### config.mk
export PLATFORM = ihp-sg13g2
export DESIGN_NAME = icache_refill_ctrl
export DESIGN_NICKNAME = d
export VERILOG_FILES = /design/src/rtl/icache_refill_ctrl_pkg.sv /design/src/rtl/icache_refill_line_buffer.sv /design/src/rtl/icache_refill_ctrl.sv
export SDC_FILE = /design/constraint.sdc
export NUM_CORES = 1
export LEC_CHECK = 0
export ABC_AREA = 1
export BUFFER_PORTS_ARGS = -buffer_cell sg13g2_buf_2
export CAP_MARGIN = 20
export CORE_MARGIN = 22
export CORE_UTILIZATION = 25
export DETAILED_ROUTE_END_ITERATION = 7
export SLEW_MARGIN = 20
export SYNTH_ARGS = -nofsm -noshare
export SYNTH_HDL_FRONTEND = slang
export SYNTH_SLANG_ARGS = --single-unit
### constraint.sdc
create_clock -name clk -period 1.5 [get_ports clk]
set_clock_uncertainty 0.2 [all_clocks]
set_input_delay 0.075 -clock clk [delete_from_list [all_inputs] [get_ports clk]]
set_output_delay 0.075 -clock clk [all_outputs]
set_load 0.02 [all_outputs]
### src/rtl/icache_refill_ctrl_pkg.sv
// rtl/icache_refill_ctrl_pkg.sv - shared core constants and the refill FSM state type
`ifndef MEMORY_WORD
`define MEMORY_WORD 32
`endif
`ifndef PC_SIZE
`define PC_SIZE 32
`endif

package constants;
  localparam int MEM_W          = `MEMORY_WORD;
  localparam int PC_W           = `PC_SIZE;
  localparam int LINE_WORDS_DEF = 4;

  typedef enum logic [1:0] {
    IDLE    = 2'd0,
    COLLECT = 2'd1,
    FILL    = 2'd2
  } refill_state_t;
endpackage

### src/rtl/icache_refill_line_buffer.sv
// rtl/icache_refill_line_buffer.sv - line assembly registers with an indexed write port and flat line output
module refill_line_buffer
  import constants::*;
#(
  parameter int LINE_WORDS = LINE_WORDS_DEF,
  parameter int WORD_W     = MEM_W,
  parameter int IDX_W      = $clog2(LINE_WORDS)
) (
  input  logic                         clk,
  input  logic                         nrst,
  input  logic                         we,
  input  logic [IDX_W-1:0]             widx,
  input  logic [WORD_W-1:0]            wdata,
  output logic [LINE_WORDS*WORD_W-1:0] line
);
  logic [WORD_W-1:0] slot_q [LINE_WORDS];
  logic [WORD_W-1:0] slot_d [LINE_WORDS];

  always_comb begin
    for (int k = 0; k < LINE_WORDS; k++) begin
      slot_d[k] = slot_q[k];
    end
    if (we) begin
      slot_d[widx] = wdata;
    end
  end

  always_ff @(posedge clk or negedge nrst) begin
    if (!nrst) begin
      for (int k = 0; k < LINE_WORDS; k++) begin
        slot_q[k] <= '0;
      end
    end else begin
      for (int k = 0; k < LINE_WORDS; k++) begin
        slot_q[k] <= slot_d[k];
      end
    end
  end

  always_comb begin
    line = '0;
    for (int k = 0; k < LINE_WORDS; k++) begin
      line[k*WORD_W +: WORD_W] = slot_q[k];
    end
  end
endmodule

### src/rtl/icache_refill_ctrl.sv
// rtl/icache_refill_ctrl.sv - I-cache miss refill: collects a line from memory, forwards the critical word, fills the arrays
module icache_refill_ctrl
  import constants::*;
#(
  parameter int LINE_WORDS = LINE_WORDS_DEF,
  parameter int OFF_BITS   = $clog2(LINE_WORDS)
) (
  input  logic                        clk,
  input  logic                        nrst,
  input  logic                        miss_req,
  input  logic [PC_W-1:0]             miss_addr,
  output logic                        refill_busy,
  output logic                        i_miss,
  output logic [PC_W-1:0]             ram_address,
  input  logic                        word_ready,
  input  logic [MEM_W-1:0]            mem_word,
  output logic                        crit_valid,
  output logic [MEM_W-1:0]            crit_word,
  output logic                        fill_we,
  output logic [PC_W-1:0]             fill_addr,
  output logic [LINE_WORDS*MEM_W-1:0] fill_line
);
  localparam logic [PC_W-1:0]     OFF_MASK = PC_W'(LINE_WORDS - 1);
  localparam logic [OFF_BITS-1:0] LAST_IDX = OFF_BITS'(LINE_WORDS - 1);

  refill_state_t       state_q, state_d;
  logic [OFF_BITS-1:0] cnt_q, cnt_d;
  logic [OFF_BITS-1:0] crit_idx_q, crit_idx_d;
  logic [PC_W-1:0]     ram_address_q, ram_address_d;
  logic [PC_W-1:0]     fill_addr_q, fill_addr_d;
  logic                i_miss_q, i_miss_d;
  logic                refill_busy_q, refill_busy_d;
  logic                fill_we_q, fill_we_d;
  logic                buf_we;

  always_comb begin
    state_d       = state_q;
    cnt_d         = cnt_q;
    crit_idx_d    = crit_idx_q;
    ram_address_d = ram_address_q;
    fill_addr_d   = fill_addr_q;
    buf_we        = 1'b0;

    case (state_q)
      IDLE: begin
        if (miss_req) begin
          state_d       = COLLECT;
          cnt_d         = '0;
          crit_idx_d    = miss_addr[OFF_BITS+1:2];
          ram_address_d = (miss_addr >> 2) & ~OFF_MASK;
          fill_addr_d   = miss_addr & ~((OFF_MASK << 2) | PC_W'(3));
        end
      end
      COLLECT: begin
        if (word_ready) begin
          buf_we = 1'b1;
          cnt_d  = cnt_q + 1'b1;
          if (cnt_q == LAST_IDX) begin
            state_d = FILL;
          end
        end
      end
      FILL:    state_d = IDLE;
      default: state_d = IDLE;
    endcase

    // Status outputs are registered from the next state so they line up with it.
    i_miss_d      = (state_d == COLLECT);
    refill_busy_d = (state_d != IDLE);
    fill_we_d     = (state_d == FILL);
  end

  always_ff @(posedge clk or negedge nrst) begin
    if (!nrst) begin
      state_q       <= IDLE;
      cnt_q         <= '0;
      crit_idx_q    <= '0;
      ram_address_q <= '0;
      fill_addr_q   <= '0;
      i_miss_q      <= 1'b0;
      refill_busy_q <= 1'b0;
      fill_we_q     <= 1'b0;
    end else begin
      state_q       <= state_d;
      cnt_q         <= cnt_d;
      crit_idx_q    <= crit_idx_d;
      ram_address_q <= ram_address_d;
      fill_addr_q   <= fill_addr_d;
      i_miss_q      <= i_miss_d;
      refill_busy_q <= refill_busy_d;
      fill_we_q     <= fill_we_d;
    end
  end

  refill_line_buffer #(
    .LINE_WORDS (LINE_WORDS),
    .WORD_W     (MEM_W),
    .IDX_W      (OFF_BITS)
  ) u_line_buffer (
    .clk   (clk),
    .nrst  (nrst),
    .we    (buf_we),
    .widx  (cnt_q),
    .wdata (mem_word),
    .line  (fill_line)
  );

  // Critical word bypasses the buffer so fetch can restart before the fill.
  assign crit_valid  = (state_q == COLLECT) && word_ready && (cnt_q == crit_idx_q);
  assign crit_word   = mem_word;

  assign i_miss      = i_miss_q;
  assign refill_busy = refill_busy_q;
  assign ram_address = ram_address_q;
  assign fill_we     = fill_we_q;
  assign fill_addr   = fill_addr_q;
endmodule

==> results of run 1 <==
per-stage QoR:
step | total power (uW) | cells | cell area (sq um)
floorplan | 12500 | 795 | 13100
global placement | 15200 | 1068 | 15500
detailed placement | 15300 | 1069 | 15500
CTS | 20200 | 1191 | 18200
global route | 21000 | 1193 | 18200
finish | 20100 | 1193 | 18200
logic make-up (layout without fill, tap and decap cells):
| family | after synthesis | count (layout) | synth area share |
|---|---|---|---|
| flip-flops | 163 | 163 | 0.614 |
| other | 1 | 8 | 0.000558 |
| buffers and inverters | 154 | 552 | 0.0958 |
| AND/OR/NAND/NOR | 435 | 435 | 0.264 |
| AO/OA/AOI/OAI | 32 | 32 | 0.0223 |
| XOR/XNOR | 3 | 3 | 0.00335 |
state kept, by name, summed over array words and instances, names as in the netlist:
signal,count
u_line_buffer.line,128
ram_address,28
cnt_q,2
crit_idx_q,2
fill_we,1
refill_busy,1
state_q,1
metal layers:
metal,vias up,routed length [microns],GRT usage
Metal5,-,0,0
Metal4,0,640,0.00112
Metal3,90,17900,0.113
Metal2,2978,19600,0.160
Metal1,3366,-,-
power by group through the flow:
stage | Combinational, uW | Sequential [uW] | Clock (uW)
after floorplan | 2250 | 10200 | 0
final | 6030 | 9350 | 4690
after detailed placement | 5900 | 9360 | 0
after global routing | 6580 | 9510 | 4950
after CTS | 6070 | 9350 | 4750
after global placement | 5800 | 9360 | 0
timing repair:
action,in CTS,in global routing
setup buffers,2,2
resized for setup,2,4
hold buffers,69,0
setup endpoints to repair,1,8
pin swaps,1,1
hold endpoints to repair,179,0
placed cells by master (no fill, tap or decap):
cell type | Yosys | routed
nand2_1 | 227 | 227
buf_16 | 0 | 16
buf_1 | 76 | 68
dlygate4sd3_1 | 0 | 69
o21ai_1 | 31 | 31
xnor2_1 | 1 | 1
buf_4 | 10 | 9
nor2b_1 | 1 | 1
inv_1 | 35 | 38
nand2b_1 | 1 | 1
nand2_2 | 5 | 5
nor2_1 | 65 | 65
nor3_1 | 33 | 33
inv_4 | 1 | 1
dfrbpq_2 | 0 | 1
buf_2 | 28 | 313
tielo | 1 | 8
dfrbpq_1 | 163 | 162
xor2_1 | 2 | 2
nor2_2 | 2 | 2
buf_8 | 4 | 38
nand3_1 | 100 | 100
nor2b_2 | 1 | 1
a21oi_1 | 1 | 1
final cells by class:
cell class | instances | area (sq um) | share of cell area
flip-flops and latches | 163 | 7990 | 0.438
repair buffers | 464 | 4710 | 0.258
multi-input cells | 470 | 3770 | 0.206
clock buffers | 49 | 1500 | 0.0825
inverters | 36 | 201 | 0.0110
tie cells | 8 | 58.1 | 0.00318
clock inverters | 3 | 16.3 | 0.000895
worst register-to-register path, stage delays in order, from the launching register on:
cell and delay [ns]:
dfrbpq_1 0.19, inv_4 0.04, nand3_1 0.11, buf_2 0.14, buf_1 0.12, nand2_1 0.05, o21ai_1 0.06, dlygate4sd3_1 0.38
worst paths after layout:
| check | from | endpoint | slack [ns] | cells past startpoint |
|---|---|---|---|---|
| setup / recovery | fill_we | crit_valid | 0.09 | 5 |
| hold / removal | miss_addr[17] | ram_address[15] | 0.06 | 4 |
| setup reg to reg | fill_we | crit_idx_q[1] | 0.09 | 7 |
| hold reg to reg | u_line_buffer.line[6] | u_line_buffer.line[6] | 0.08 | 2 |
| max in group asynchronous | nrst | u_line_buffer.line[11] | 0.33 | 6 |
| min in group asynchronous | nrst | u_line_buffer.line[15] | 0.14 | 2 |
==> impl_metrics.yaml, run 1 <==
pwr:
  intPower_uw: 14000
  pwr-share-comb: 0.301
  power_density_nw_per_um2: 1100
  p_seq_frac: 0.466
  p_sw_uw: 6040
  clkPwrFrac: 0.234
  switching_share: 0.301
  leakage_uw: 2.22
  ir_drop_mv: 10.6
layout:
  syn_to_final_growth_pct: 40.3
  diodes: 0
  final_util: 0.353
  final_nets: 1260
  fillers: 3317
  drive_gt1_frac: 0.324
clock_tree:
  cts.clk_slew.worst_paths_ns: 0.03
  cts_inserted_buffers: 49
  cts_root_buf: "buf_8"
  cts-htree-levels: 5
  clock_path_buffers: 3
  clock_latency_ns: 0.37
  clkSinkCount: 163
  cts_tree: "built"
timing:
  drv_fanout: 1
  tns_ns: 0
  period_share: 0.940
  setup_viol: 0
  worst_slew_pin_slew_ns: 0.257
  max_freq_ghz: 0.710
  rsz0062_at_grt: "no"
  hold_viol_final: 0
  hold_ws_ns: 0.0642
  relSlewSlack: 0.898
  fin_ws_ns: 0.0906
  final_max_slew_viol_count: 0
  fin_crit_ns: 1.41
synth:
  synthFlopType: "dfrbpq_1"
  avgSynthCellArea_sq_um: 16.5
  synth_area_leader_cell: "dfrbpq_1"
  synth_seq_cells: 163
  synth-seq-area-share: 0.614
  synth.most_common_cell: "nand2_1"
  synth_common_cells: "227 x nand2_1, 163 x dfrbpq_1, 100 x nand3_1, 76 x buf_1, 65 x nor2_1"
  post_synth_inst_count: 788
  synth.area.top_cells: "dfrbpq_1 61%, nand2_1 13%, nand3_1 7.0%, buf_1 4.2%, nor2_1 3.6%"
  synth_area_sq_um: 13000
  yosysWarnings: 1
  ys_types: 21
  synth_top_area_frac: 0.614
worst_setup_path:
  cpPeakStageDelay_ns: 0.19
  cp_max_fo: 7
  critical_path_class: "flop to output pin"
  path_delay_family: "buffers and inverters"
  cp.required_ns: 1.22
  start_kind: "flop"
  cp.arrival_ns: 1.13
  path_buf_inv: 3
  end_kind: "output pin"
  crit_slowest_cell: "dfrbpq_1"
  crit_chain: "inv_4 > nand3_1 > buf_8 > nor3_1 > buf_2"
place:
  pre_cts_slack_ns: 0.105
  port_buffers: 285
  gp_congestion: 0.598
  hpwl_microns: 29100
die:
  die-area_sq_um: 74000
  rows: 60
  die_w_microns: 272
  dieHeight_microns: 272
  start_util: 0.252
  ioPinCount: 296
  taps: 0
  design.core.area_sq_um: 51700
outcome:
  violations: "fanout limit"
  status: "finished, violations left"
global_routing:
  grt_pass1_wl_microns: 54900
  grt_antenna_before_repair: 0
  grt_overflow: 0
  grt_usage: 0.0673
  grt_max_degree: 17
  grt_pass1_vias: 6736
drt:
  routedWlPerCell_microns: 32.0
  routed_wl_microns: 38200
  ant_nets: 0
  first_iter_violations: 306
  drt_pass1_iterations: 4
  num_vias: 6434
  drc: 0
  viasPerCell: 5.39
run:
  timing.max_cap.violations: 0
min_path:
  hold_class: "input pin to flop"
Power figures use the tool's default switching activity.
==> run 2: changes to the inputs <==
CORE_UTILIZATION = 50   (was 25)
PLACE_DENSITY = 0.82   (was unset)
==> impl_metrics.yaml, run 2 (synthesized netlist as in run 1, its figures left out) <==
drt:
  viasPerCell: 5.71
  routedWlPerCell_microns: 31.2
  drt-metal2-wl_microns: 19900
  routed_wl_microns: 37600
  first_iter_violations: 373
  wl_metal4_microns: 1920
  num_vias: 6875
  ant_nets: 0
  drt_pass1_iterations: 4
  wl_metal3_microns: 15800
  drc: 0
worst_setup_path:
  r2r_slack_ns: 0.02
  cp_max_fo: 6
  start_kind: "flop"
  cp.arrival_ns: 1.54
  r2r-end: "u_line_buffer.line[107]"
  end_kind: "flop"
  critical_path_class: "flop to flop"
  crit_chain: "nand2_2 > nor2b_2 > nand2_2 > buf_1 > nand2_1 > nand2_1 > dlygate4sd3_1"
  rr_worst_depth: 7
  cpPeakStageDelay_ns: 0.39
  crit_slowest_cell: "dlygate4sd3_1"
  cp.required_ns: 1.56
  r2r-start: "cnt_q[1]"
run:
  timing.max_cap.violations: 0
die:
  ioPinCount: 296
  design.core.area_sq_um: 25500
  start_util: 0.509
  taps: 0
  rows: 42
  dieHeight_microns: 205
  die-area_sq_um: 42100
  die_w_microns: 205
global_routing:
  grt_max_degree: 17
  grt_overflow: 0
  grt_pass1_wl_microns: 54700
  grt_antenna_before_repair: 0
  grt_usage: 0.118
  grt_pass1_vias: 6869
place:
  place_area_sq_um: 15600
  hpwl_microns: 27100
  pre_cts_slack_ns: 0.138
  port_buffers: 285
  gp_congestion: 0.620
pwr:
  switching_share: 0.300
  p_seq_frac: 0.465
  intPower_uw: 14100
  pwr-share-comb: 0.306
  ir_drop_mv: 19.0
  p_sw_uw: 6040
  leakage_uw: 0.618
  power_density_nw_per_um2: 1100
  clkPwrFrac: 0.229
layout:
  final_nets: 1270
  layout_commonest_cell: "buf_2"
  largest_register_ffs: 128
  diodes: 0
  syn_to_final_growth_pct: 40.8
  layout_common_cells: "310 x buf_2, 227 x nand2_1, 162 x dfrbpq_1"
  drive_gt1_frac: 0.317
  design_area_sq_um: 18300
clock_tree:
  cts_tree: "built"
  cts-htree-levels: 5
  cts_root_buf: "buf_8"
  clock_latency_ns: 0.37
  clkSinkCount: 163
  cts.clk_slew.worst_paths_ns: 0.03
  clock_path_buffers: 3
  cts_inserted_buffers: 49
min_path:
  holdPathEnd: "ram_address[26]"
  holdPathStages: 4
  hold_class: "input pin to flop"
  min-delay-start: "miss_addr[28]"
timing:
  max_freq_ghz: 0.674
  period_share: 0.989
  drv_fanout: 1
  setup_viol: 0
  hold_viol_final: 0
  worst_slew_pin_slew_ns: 0.220
  relSlewSlack: 0.912
  final_max_slew_viol_count: 0
  rsz0062_at_grt: "yes"
  fin_ws_ns: 0.0161
  fin_crit_ns: 1.48
outcome:
  violations: "fanout limit"
  status: "finished, violations left"
## run 2: changes by cell type in the layout (fill, tap and decap cells not counted)
cell           before  now
buf_2             313  310
buf_1              68   80
dlygate4sd3_1      69   72
buf_4               9    8
buf_8              38   37
## run 2: timing repair
item / 4_1_cts / 5_1_grt
hold endpoints to repair: 182 / 0
hold buffers: 72 / 0
setup buffers: 0 / 4
gates resized for setup: 0 / 8
endpoints found under the setup margin: 0 / 7
## run 2: critical path, delay by kind of cell (launching register included)
| kind | cells | cell delay [ns] |
|---|---|---|
| and+or+nand+nor | 5 | 0.39 |
| buffers and inverters | 2 | 0.52 |
| DFF | 1 | 0.26 |
## run 2: cell type report
class,count,area (sq um)
Clock buffer,49,1500
Clock inverter,3,16.3
Fill cell,1097,7220
Inverter,36,201
Multi-Input combinational cell,470,3770
Sequential cell,163,7990
Tie cell,8,58.1
Timing Repair Buffer,474,4780
## run 2: worst max path at each step
stage | start | end | slack (ns) | cells past startpoint
global route | state_q[0] | ram_address[28] | -0.02 | 6
detailed placement | state_q[0] | u_line_buffer.line[90] | 0.14 | 6
CTS | state_q[0] | ram_address[21] | 0.01 | 7
finish | cnt_q[1] | u_line_buffer.line[107] | 0.02 | 7
global placement | state_q[0] | u_line_buffer.line[68] | 0.21 | 6
floorplan | state_q[0] | u_line_buffer.line[32] | 0.37 | 6
## run 2: metrics by stage
step           setup TNS, ns  hold WS, ns  power [uW]  instances  utilization
2_1_floorplan              0      -0.0280       12500        795            -
3_3_place_gp               0       0.0499       15000       1075        0.610
3_5_place_dp               0       0.0525       15200       1075        0.610
4_1_cts                    0       0.0352       20000       1199        0.715
5_1_grt              -0.0773       0.0629       21000       1203        0.717
6_report                   0       0.0683       20100       1203        0.717
## run 2: layer usage
layer | vias to the layer above | track usage | share of wire
Metal5 | - | 0 | 0.00048
Metal4 | 2 | 0.00716 | 0.051
Metal3 | 239 | 0.177 | 0.42
Metal2 | 3236 | 0.302 | 0.53
Metal1 | 3398 | - | -
## run 2: power groups by stage
stage          Sequential (uW)  Combinational (uW)  Clock [uW]
6_report                  9340                6150        4610
5_1_grt                   9480                6640        4840
4_1_cts                   9310                6060        4620
3_5_place_dp              9330                5830           0
3_3_place_gp              9280                5680           0
2_1_floorplan            10200                2250           0
